### src/rtl/adder_16_block.sv
// 3-bit + 3-bit + carry-in adder with a 4-bit registered sum, 1- or 2-cycle latency.
// Optional po_parity output is enabled by defining ADDER_16_PARITY_EN.
module adder_16_block #(
  parameter int LATENCY = 1
) (
  input  logic clk,
  input  logic rst_n,
  input  logic in_valid,
  input  logic pi6,
  input  logic pi5,
  input  logic pi4,
  input  logic pi3,
  input  logic pi2,
  input  logic pi1,
  input  logic pi0,
  output logic po3,
  output logic po2,
  output logic po1,
  output logic po0,
  output logic out_valid
`ifdef ADDER_16_PARITY_EN
  ,
  output logic po_parity
`endif
);

  logic [2:0] w_a;
  logic [2:0] w_b;
  logic       w_cin;
  logic       w_v;
  logic [2:0] w_s;
  logic [3:0] w_c;
  logic [3:0] w_sum;

  logic [3:0] r_sum;
  logic       r_ov;

  generate
    if (LATENCY == 1) begin : g_lat1
      assign w_a   = {pi6, pi5, pi4};
      assign w_b   = {pi3, pi2, pi1};
      assign w_cin = pi0;
      assign w_v   = in_valid;
    end else if (LATENCY == 2) begin : g_lat2
      logic [2:0] r_a;
      logic [2:0] r_b;
      logic       r_cin;
      logic       r_v1;

      // Operands load only on accepted cycles, so idle inputs never reach the adder.
      always_ff @(posedge clk) begin
        if (!rst_n) begin
          r_a   <= 3'b000;
          r_b   <= 3'b000;
          r_cin <= 1'b0;
          r_v1  <= 1'b0;
        end else begin
          r_v1 <= in_valid;
          if (in_valid) begin
            r_a   <= {pi6, pi5, pi4};
            r_b   <= {pi3, pi2, pi1};
            r_cin <= pi0;
          end
        end
      end

      assign w_a   = r_a;
      assign w_b   = r_b;
      assign w_cin = r_cin;
      assign w_v   = r_v1;
    end else begin : g_bad_latency
      $error("adder_16_block: LATENCY must be 1 or 2");
    end
  endgenerate

  // Ripple of three full adders; the last carry becomes sum bit 3.
  assign w_c[0] = w_cin;
  generate
    for (genvar i = 0; i < 3; i++) begin : g_fa
      assign w_s[i]   = w_a[i] ^ w_b[i] ^ w_c[i];
      assign w_c[i+1] = (w_a[i] & w_b[i]) | (w_c[i] & (w_a[i] ^ w_b[i]));
    end
  endgenerate

  assign w_sum = {w_c[3], w_s};

  always_ff @(posedge clk) begin
    if (!rst_n) begin
      r_sum <= 4'b0000;
      r_ov  <= 1'b0;
    end else begin
      r_ov <= w_v;
      if (w_v) begin
        r_sum <= w_sum;
      end
    end
  end

`ifdef ADDER_16_PARITY_EN
  logic r_parity;

  always_ff @(posedge clk) begin
    if (!rst_n) begin
      r_parity <= 1'b0;
    end else if (w_v) begin
      r_parity <= ^w_sum;
    end
  end

  assign po_parity = r_parity;
`endif

  assign po3       = r_sum[3];
  assign po2       = r_sum[2];
  assign po1       = r_sum[1];
  assign po0       = r_sum[0];
  assign out_valid = r_ov;

endmodule

### config.mk
export PLATFORM = ihp-sg13g2
export DESIGN_NAME = adder_16_block
export DESIGN_NICKNAME = d
export VERILOG_FILES = /design/src/rtl/adder_16_block.sv
export SDC_FILE = /design/constraint.sdc
export NUM_CORES = 1
export LEC_CHECK = 0
export BUFFER_PORTS_ARGS = -buffer_cell sg13g2_buf_4
export CAP_MARGIN = 40
export CORE_AREA = 18 18 81 84
export DETAILED_ROUTE_END_ITERATION = 12
export DIE_AREA = 0 0 99 102
export GPL_TIMING_DRIVEN = 0
export PLACE_DENSITY_LB_ADDON = 0.25
export SETUP_SLACK_MARGIN = 0.1
export SKIP_CTS_REPAIR_TIMING = 1
export SYNTH_ARGS = -nofsm -noshare
export SYNTH_HDL_FRONTEND = slang
export SYNTH_SLANG_ARGS = --single-unit
### constraint.sdc
create_clock -name clk -period 1.3 [get_ports clk]
set_input_delay 0.325 -clock clk [delete_from_list [all_inputs] [get_ports clk]]
set_output_delay 0.325 -clock clk [all_outputs]
set_load 0.02 [all_outputs]
==> qor.csv, run 1 <==
metric,value,unit
run status,"finished, final reports clean",
Post-Syn Instances,39,
Peak Freq,1130,MHz
clock skew,0,ps
Area after DPL,855,um2
top_reg_cell synth,dfrbpq_1,
Max-cap violations,0,
Rows,17,
ant diodes,0,
H-tree depth,1,
sequential-to-total area share from yosys stat,38.9,%
total gr overflow,0,
Hold WC Path Type,reg -> reg,
Area Growth Syn to Fin,40.9,%
gp weighted congestion,0.489,
"top cells by area, synth","dfrbpq_1 39%, xnor2_1 9.2%, nand4_1 6.9%",
Setup TNS,0,ps
RSZ-0062 raised after global routing,false,
VDD IR max,1610,uV
n_taps,0,
Synth Warn #,1,
fin nets,72,
TritonCTS clock tree,done,
drt via density,5.36,
clk sinks,5,
post-detailed-placement half-perimeter wirelength,1050,um
worst skew pair latency,140,ps
Final setup viols,0,
initial DRC count,4,
deepest clock path buffer count,2,
WS Path Type,in -> reg,
CP Launch Type,primary input,
vias in the first global route,344,
core area,4010,um2
Pre-antenna DRT Iters,4,
Least-Margin Pin Slew,158,ps
Clock Tree Root,buf_2,
min Tclk post-route,884,ps
final core occ,22.1,%
max-fanout violation count,0,
full die area,10100,um2
Post-Syn Area per Cell,16.1,um2
initial antenna violation count,0,
Final Cycle Share,68.0,%
Synth cell types,20,
clk slew on worst S/H paths,40,ps
Synth area leader,dfrbpq_1,
Max-slew headroom,93.7,%
post-synth top area share,38.9,%
Detailed Route WL,1280,um
post-route design area,887,um2
die height,102,um
Starting Density,15.7,%
total CTS buffers,3,
"count leader, synth",dfrbpq_1,
Crit. End Element,register,
post-route antenna net violation count,0,
fraction of layout cells with a size suffix above 1,29.5,%
largest net degree at the start of global routing,9,
most frequent cells after synthesis,"5 x dfrbpq_1, 4 x nand3_1, 4 x nand4_1, 4 x xnor2_1, 3 x and2_1",
DRC,0,
Final Power,398,uW
Power per Cell Area,449,nW/um2
mapped cell area,630,um2
final hold vios,0,
Crit path arrival time,910,ps
WL/cell,21.0,um
Ports,15,
max-slew violations,0,
Worst Path Max Fanout,8,
Die W,99,um
Port Buffers,13,
total global-route track usage,1.95,%
CP required,1330,ps
Leak Pwr,202,nW
first-pass GRT wire length,1990,um
Seq cells post-synth,5,
via count,327,
-- layer usage --
metal	vias up	wire [um]	track usage, %	part of all wire, %
Metal1	182	-	-	-
Metal2	145	597	4.37	47
Metal3	0	681	3.49	53
Metal4	0	0	0	0
Metal5	-	0	0	0
-- layout make-up --
type	count	area (um2)
buffer	1	23.6
clock buffer	3	27.2
clock inverter	1	5.44
fill	279	3120
multi-input combinational	32	354
sequential	5	245
tie	5	36.3
timing repair buffer	14	196
-- sequential cells by signal, summed over array words and instances, names as in the netlist --
register	cells
out_valid	1
r_sum	4
-- kinds of logic after synthesis --
kind of cell | count (synthesis) | share of synthesized area (%)
AND/OR/NAND/NOR | 22 | 35.2
XOR/XNOR | 5 | 11.5
flip-flops | 5 | 38.9
AO/OA/AOI/OAI | 4 | 6.62
multiplexers | 1 | 2.88
buffers and inverters | 1 | 3.75
other | 1 | 1.15
-- through the flow --
stage | setup slack, ps | hold slack [ps] | cells
floorplan | 415 | 363 | 43
global placement | 268 | 329 | 56
detailed placement | 250 | 333 | 57
CTS | 411 | 346 | 61
global route | 346 | 352 | 61
finish | 416 | 336 | 61
-- power by group --
group / internal [mW] / switching [mW]
combinational: 0.0458 / 0.0358
sequential: 0.223 / 0.00452
clock: 0.0476 / 0.0413
-- final timing paths --
| kind | from | endpoint | slack (ps) | cells past startpoint |
|---|---|---|---|---|
| worst max-delay path | in_valid | r_sum[2]$_SDFFE_PN0P_ | 420 | 6 |
| worst min-delay path | r_sum[2]$_SDFFE_PN0P_ | r_sum[2]$_SDFFE_PN0P_ | 340 | 2 |
| worst max register to register | r_sum[1]$_SDFFE_PN0P_ | r_sum[1]$_SDFFE_PN0P_ | 800 | 3 |
| worst min register to register | r_sum[2]$_SDFFE_PN0P_ | r_sum[2]$_SDFFE_PN0P_ | 340 | 2 |
-- worst max-delay path, cell delays in order --
cell and delay [ps]:
buf_8 50, buf_1 140, and2_1 140, nand2_1 60
or3_2 160, nand3_1 40
-- layout by cell type, fill, tap and decap left out, drive strengths merged --
cell type,n
or3,3
xor2,1
xnor2,4
nor2,1
o21ai,2
a21o,1
dfrbpq,5
nand3,4
nand2,2
tiehi,5
or2,1
a22oi,1
nand2b,1
nand4,4
nor2b,1
nand3b,2
and2,3
buf,18
inv,1
mux2,1
Note: power is estimated with default switching activity, not from simulation.
==> run 2, diff against run 1 <==
==> constraint.sdc (replaced) <==
create_clock -name clk -period 0.8 [get_ports clk]
set_input_delay 0.2 -clock clk [delete_from_list [all_inputs] [get_ports clk]]
set_output_delay 0.2 -clock clk [all_outputs]
set_load 0.02 [all_outputs]
==> run 2 against run 1 <==
  * Final cell count is 1.6% higher
  * Register-to-register slack got worse by 490 ps
  * Global-route usage is 0.11 points higher
  * Sequential power increased by 63%
  * Core utilization up 1.3 points
  * Clock power up 60%
  * Flip-flop and latch count unchanged
==> qor.csv, run 2 (synthesized netlist as in run 1, its figures left out) <==
metric,value,unit,change
total CTS buffers,3,,unchanged
Crit path arrival time,750,ps,-160 ps
core area,4010,um2,unchanged
min Tclk post-route,727,ps,
Starting Density,15.7,%,unchanged
RSZ-0062 raised after global routing,true,,
CP required,830,ps,-500 ps
Pre-antenna DRT Iters,2,,-2
Ports,15,,unchanged
Hold WC Path Type,in -> reg,,
die height,102,um,unchanged
max-fanout violation count,0,,unchanged
routed wl Metal4,0,um,unchanged
Largest register FFs,4,,unchanged
Area after DPL,855,um2,unchanged
Crit. End Element,register,,
vias in the first global route,343,,-0.29%
deepest clock path buffer count,2,,unchanged
max-slew violations,0,,unchanged
final hold vios,0,,unchanged
H-tree depth,1,,unchanged
WL/cell,21.4,um,+2.1%
Area Growth Syn to Fin,49.0,%,
fraction of layout cells with a size suffix above 1,32.3,%,+2.7 points
worst skew pair latency,140,ps,about the same
run status,"finished, final reports clean",,
clk sinks,5,,unchanged
Die W,99,um,unchanged
Clock Tree Root,buf_2,,
n_taps,0,,unchanged
Max-slew headroom,93.5,%,-0.20 points
Least-Margin Pin Slew,163,ps,+4.90 ps
Detailed Route WL,1330,um,+3.8%
fin nets,73,,+1.4%
Port Buffers,13,,unchanged
final worst setup slack,72.6,ps,-344 ps
initial DRC count,7,,+3
WS Path Type,in -> reg,,
final core occ,23.4,%,+1.3 points
Peak Freq,1370,MHz,
total global-route track usage,2.07,%,+0.11 points
post-detailed-placement half-perimeter wirelength,1060,um,+0.77%
total gr overflow,0,,unchanged
full die area,10100,um2,unchanged
Final Cycle Share,90.9,%,
gp weighted congestion,0.490,,+0.16%
VDD IR max,3000,uV,+86%
most frequent cells in the layout,"11 x buf_4, 5 x tiehi",,
post-route design area,938,um2,+5.7%
wire length on Metal2,688,um,+15%
Largest Register,r_sum,,
"commonest non-fill, non-tap cell in the layout",buf_4,,
drt via density,5.23,,-2.5%
largest net degree at the start of global routing,9,,unchanged
Final Power,657,uW,+65%
Leak Pwr,196,nW,-2.9%
TritonCTS clock tree,done,,
via count,324,,-0.92%
Setup TNS,0,ps,unchanged
Rows,17,,unchanged
clk slew on worst S/H paths,40,ps,about the same
DRC,0,,unchanged
Max-cap violations,0,,unchanged
clock skew,0,ps,unchanged
initial antenna violation count,0,,unchanged
Power per Cell Area,700,nW/um2,+56%
first-pass GRT wire length,2060,um,+3.3%
ant diodes,0,,unchanged
Worst Path Max Fanout,8,,unchanged
post-route antenna net violation count,0,,unchanged
Final setup viols,0,,unchanged
DP Worst Slack,-138,ps,-388 ps
CP Launch Type,primary input,,
wire length on Metal3,637,um,-6.5%
run 2: metal layers:
layer   global-route usage [%]  share of wire [%]
Metal2                    4.89                 52
Metal3                    3.49                 48
Metal4                       0                  0
Metal5                       0                  0
run 2: critical path, stage by stage:
cell and delay (ps):
buf_8 50, buf_2 100, and2_1 120, nand2_1 60, or3_2 180, nand3_1 40
run 2: cell type report:
class	instances	area (um2)
multi-input combinational	32	354
clock buffer	3	27.2
tie	5	36.3
sequential	5	247
fill	295	3070
timing repair buffer	15	245
buffer	1	23.6
clock inverter	1	5.44
run 2: where the power goes:
group	switching [mW]	internal, mW
Clock	0.0648	0.0772
Sequential	0.00654	0.364
Combinational	0.0591	0.0850
run 2: metrics by stage:
stage	hold WS (ps)	cells
final	232	62
after global routing	219	62
after CTS	226	61
after detailed placement	332	57
after global placement	329	56
after floorplan	287	43
run 2: path summary, 6_finish.rpt:
path	from	end	slack, ps	cells past startpoint
min	rst_n	r_sum[0]$_SDFFE_PN0P_	230	2
max reg2reg	r_sum[1]$_SDFFE_PN0P_	r_sum[1]$_SDFFE_PN0P_	310	3
max	in_valid	r_sum[2]$_SDFFE_PN0P_	70	6
min reg2reg	r_sum[2]$_SDFFE_PN0P_	r_sum[2]$_SDFFE_PN0P_	340	2
==> run 3, diff against run 2 <==
--- a/config.mk
+++ b/config.mk
@@ -11,7 +11,6 @@
 export DETAILED_ROUTE_END_ITERATION = 12
 export DIE_AREA = 0 0 99 102
 export GPL_TIMING_DRIVEN = 0
-export PLACE_DENSITY_LB_ADDON = 0.25
 export SETUP_SLACK_MARGIN = 0.1
 export SKIP_CTS_REPAIR_TIMING = 1
 export SYNTH_ARGS = -nofsm -noshare
==> run 3 against run 2 <==
  * Wire length grew 2.3%
  * Count of clock-buffer cells in the layout is the same
  * Largest power group unchanged
  * Die area is the same
  * Critical path depth is the same
  * Final cell count grew 1.6%
  * Clock power shrank 4%
  * Setup slack lost 0.57 ps
  * Fmax is essentially flat
==> qor.csv, run 3 (synthesized netlist as in run 1, its figures left out) <==
metric,value,unit,change
Detailed Route WL,1360,um,+2.3%
run status,"finished, final reports clean",,
"commonest non-fill, non-tap cell in the layout",buf_4,,
total gr overflow,0,,unchanged
largest net degree at the start of global routing,9,,unchanged
routed wl Metal4,38,um,+38 um
Rows,17,,unchanged
Non-Filler Instances,63,,+1.6%
CP Launch Type,primary input,,
via count,360,,+11%
Ports,15,,unchanged
clock skew,0,ps,unchanged
worst-path cell chain,"buf_8, buf_2, and2_1, nand2_1, or3_2, nand3_1",,
Power per Cell Area,691,nW/um2,-1.3%
sw frac,19.3,%,-0.53 points
wire length on Metal3,771,um,+21%
H-tree depth,1,,unchanged
final core occ,23.5,%,+0.14 points
post-detailed-placement half-perimeter wirelength,1100,um,+4.3%
initial DRC count,35,,+28
CP required,820,ps,about the same
TritonCTS clock tree,done,,
Leak Pwr,197,nW,+0.42%
ant diodes,0,,unchanged
Peak Freq,1370,MHz,about the same
max-slew violations,0,,unchanged
Largest Register,r_sum,,
WS Path Type,in -> reg,,
placed cells,57,,unchanged
Max-cap violations,0,,unchanged
post-route design area,943,um2,+0.58%
register share of total power,56.8,%,+0.4 points
Die W,99,um,unchanged
Pre-antenna DRT Iters,4,,+2
post-route antenna net violation count,0,,unchanged
worst skew pair latency,140,ps,about the same
layout filler cell count,285,,-3.4%
Clock Power Share,20.8,%,-0.8 points
Area after DPL,855,um2,unchanged
core area,4010,um2,unchanged
final worst setup slack,72.0,ps,-0.568 ps
Final setup viols,0,,unchanged
fin nets,74,,+1.4%
Crit-path slowest cell,or3_2,,
Combinational Power Share,22.4,%,+0.5 points
WL/cell,21.5,um,+0.71%
DP Worst Slack,-139,ps,-0.419 ps
Starting Density,15.7,%,unchanged
full die area,10100,um2,unchanged
Final Cycle Share,91.0,%,about the same
Port Buffers,13,,unchanged
Max-slew headroom,93.8,%,+0.29 points
Hold WC Path Type,in -> reg,,
final hold vios,0,,unchanged
min Tclk post-route,728,ps,+0.568 ps
clk sinks,5,,unchanged
"slowest stage delay, CP",180,ps,about the same
Int Pwr,526,uW,about the same
most frequent cells in the layout,"11 x buf_4, 5 x dfrbpq_1, 5 x tiehi",,
Largest register FFs,4,,unchanged
fraction of layout cells with a size suffix above 1,30.2,%,-2.1 points
max-fanout violation count,0,,unchanged
wire length on Metal2,547,um,-20%
die height,102,um,unchanged
vias in the first global route,346,,+0.87%
total CTS buffers,3,,unchanged
Worst Path Max Fanout,8,,unchanged
total global-route track usage,1.94,%,-0.13 points
Least-Margin Pin Slew,155,ps,-7.34 ps
deepest clock path buffer count,2,,unchanged
VDD IR max,3710,uV,+24%
drt via density,5.71,,+9.3%
Crit. End Element,register,,
initial antenna violation count,0,,unchanged
first-pass GRT wire length,1990,um,-3.2%
n_taps,0,,unchanged
gp weighted congestion,0.472,,-3.7%
clk slew on worst S/H paths,30,ps,about the same
Crit path arrival time,750,ps,about the same
Area Growth Syn to Fin,49.9,%,
Setup TNS,0,ps,unchanged
Clock Tree Root,buf_2,,
sw power,126,uW,-3.4%
DRC,0,,unchanged
RSZ-0062 raised after global routing,true,,
-- run 3: changes by cell type in the layout (fill, tap and decap cells not counted) --
cell,before,now
buf_1,1,2
dfrbpq_1,4,5
dfrbpq_2,1,0
-- run 3: through the flow --
stage / total power [mW] / hold WS, ps
after floorplan: 0.440 / 287
after global placement: 0.504 / 326
after detailed placement: 0.509 / 334
after CTS: 0.645 / 234
after global routing: 0.690 / 225
final: 0.652 / 234
-- run 3: critical path, delay by kind of cell --
kind                   cells  cell delay, ps
buffers and inverters      2             150
and+or+nand+nor            4             400
-- run 3: path summary, 6_finish.rpt --
kind / from / end / slack, ps / cells after the start
worst max-delay path: in_valid / r_sum[2]$_SDFFE_PN0P_ / 70 / 6
worst min-delay path: rst_n / r_sum[1]$_SDFFE_PN0P_ / 230 / 2
worst max register to register: r_sum[1]$_SDFFE_PN0P_ / r_sum[1]$_SDFFE_PN0P_ / 310 / 3
worst min register to register: r_sum[2]$_SDFFE_PN0P_ / r_sum[2]$_SDFFE_PN0P_ / 340 / 2
-- run 3: layout make-up --
| type | instances | area [um2] | area share [%] |
|---|---|---|---|
| plain buffers | 1 | 23.6 | 2.50 |
| clock buffers | 3 | 27.2 | 2.88 |
| clock inverters | 1 | 5.44 | 0.577 |
| multi-input cells | 32 | 354 | 37.5 |
| flip-flops and latches | 5 | 245 | 26.0 |
| tie cells | 5 | 36.3 | 3.85 |
| repair buffers | 16 | 252 | 26.7 |
-- run 3: power groups by stage --
| stage | Combinational, mW | Sequential [mW] | Clock (mW) |
|---|---|---|---|
| after floorplan | 0.0563 | 0.383 | 0 |
| after global placement | 0.130 | 0.374 | 0 |
| after detailed placement | 0.134 | 0.375 | 0 |
| after CTS | 0.135 | 0.371 | 0.139 |
| after global routing | 0.158 | 0.372 | 0.159 |
| final | 0.146 | 0.370 | 0.136 |
-- run 3: routing by layer --
| metal | vias up | part of all wire, % | GRT usage (%) |
|---|---|---|---|
| Metal5 | - | 0 | 0 |
| Metal4 | 0 | 2.8 | 0 |
| Metal2 | 160 | 40 | 3.76 |
| Metal1 | 187 | - | - |
| Metal3 | 13 | 57 | 3.94 |
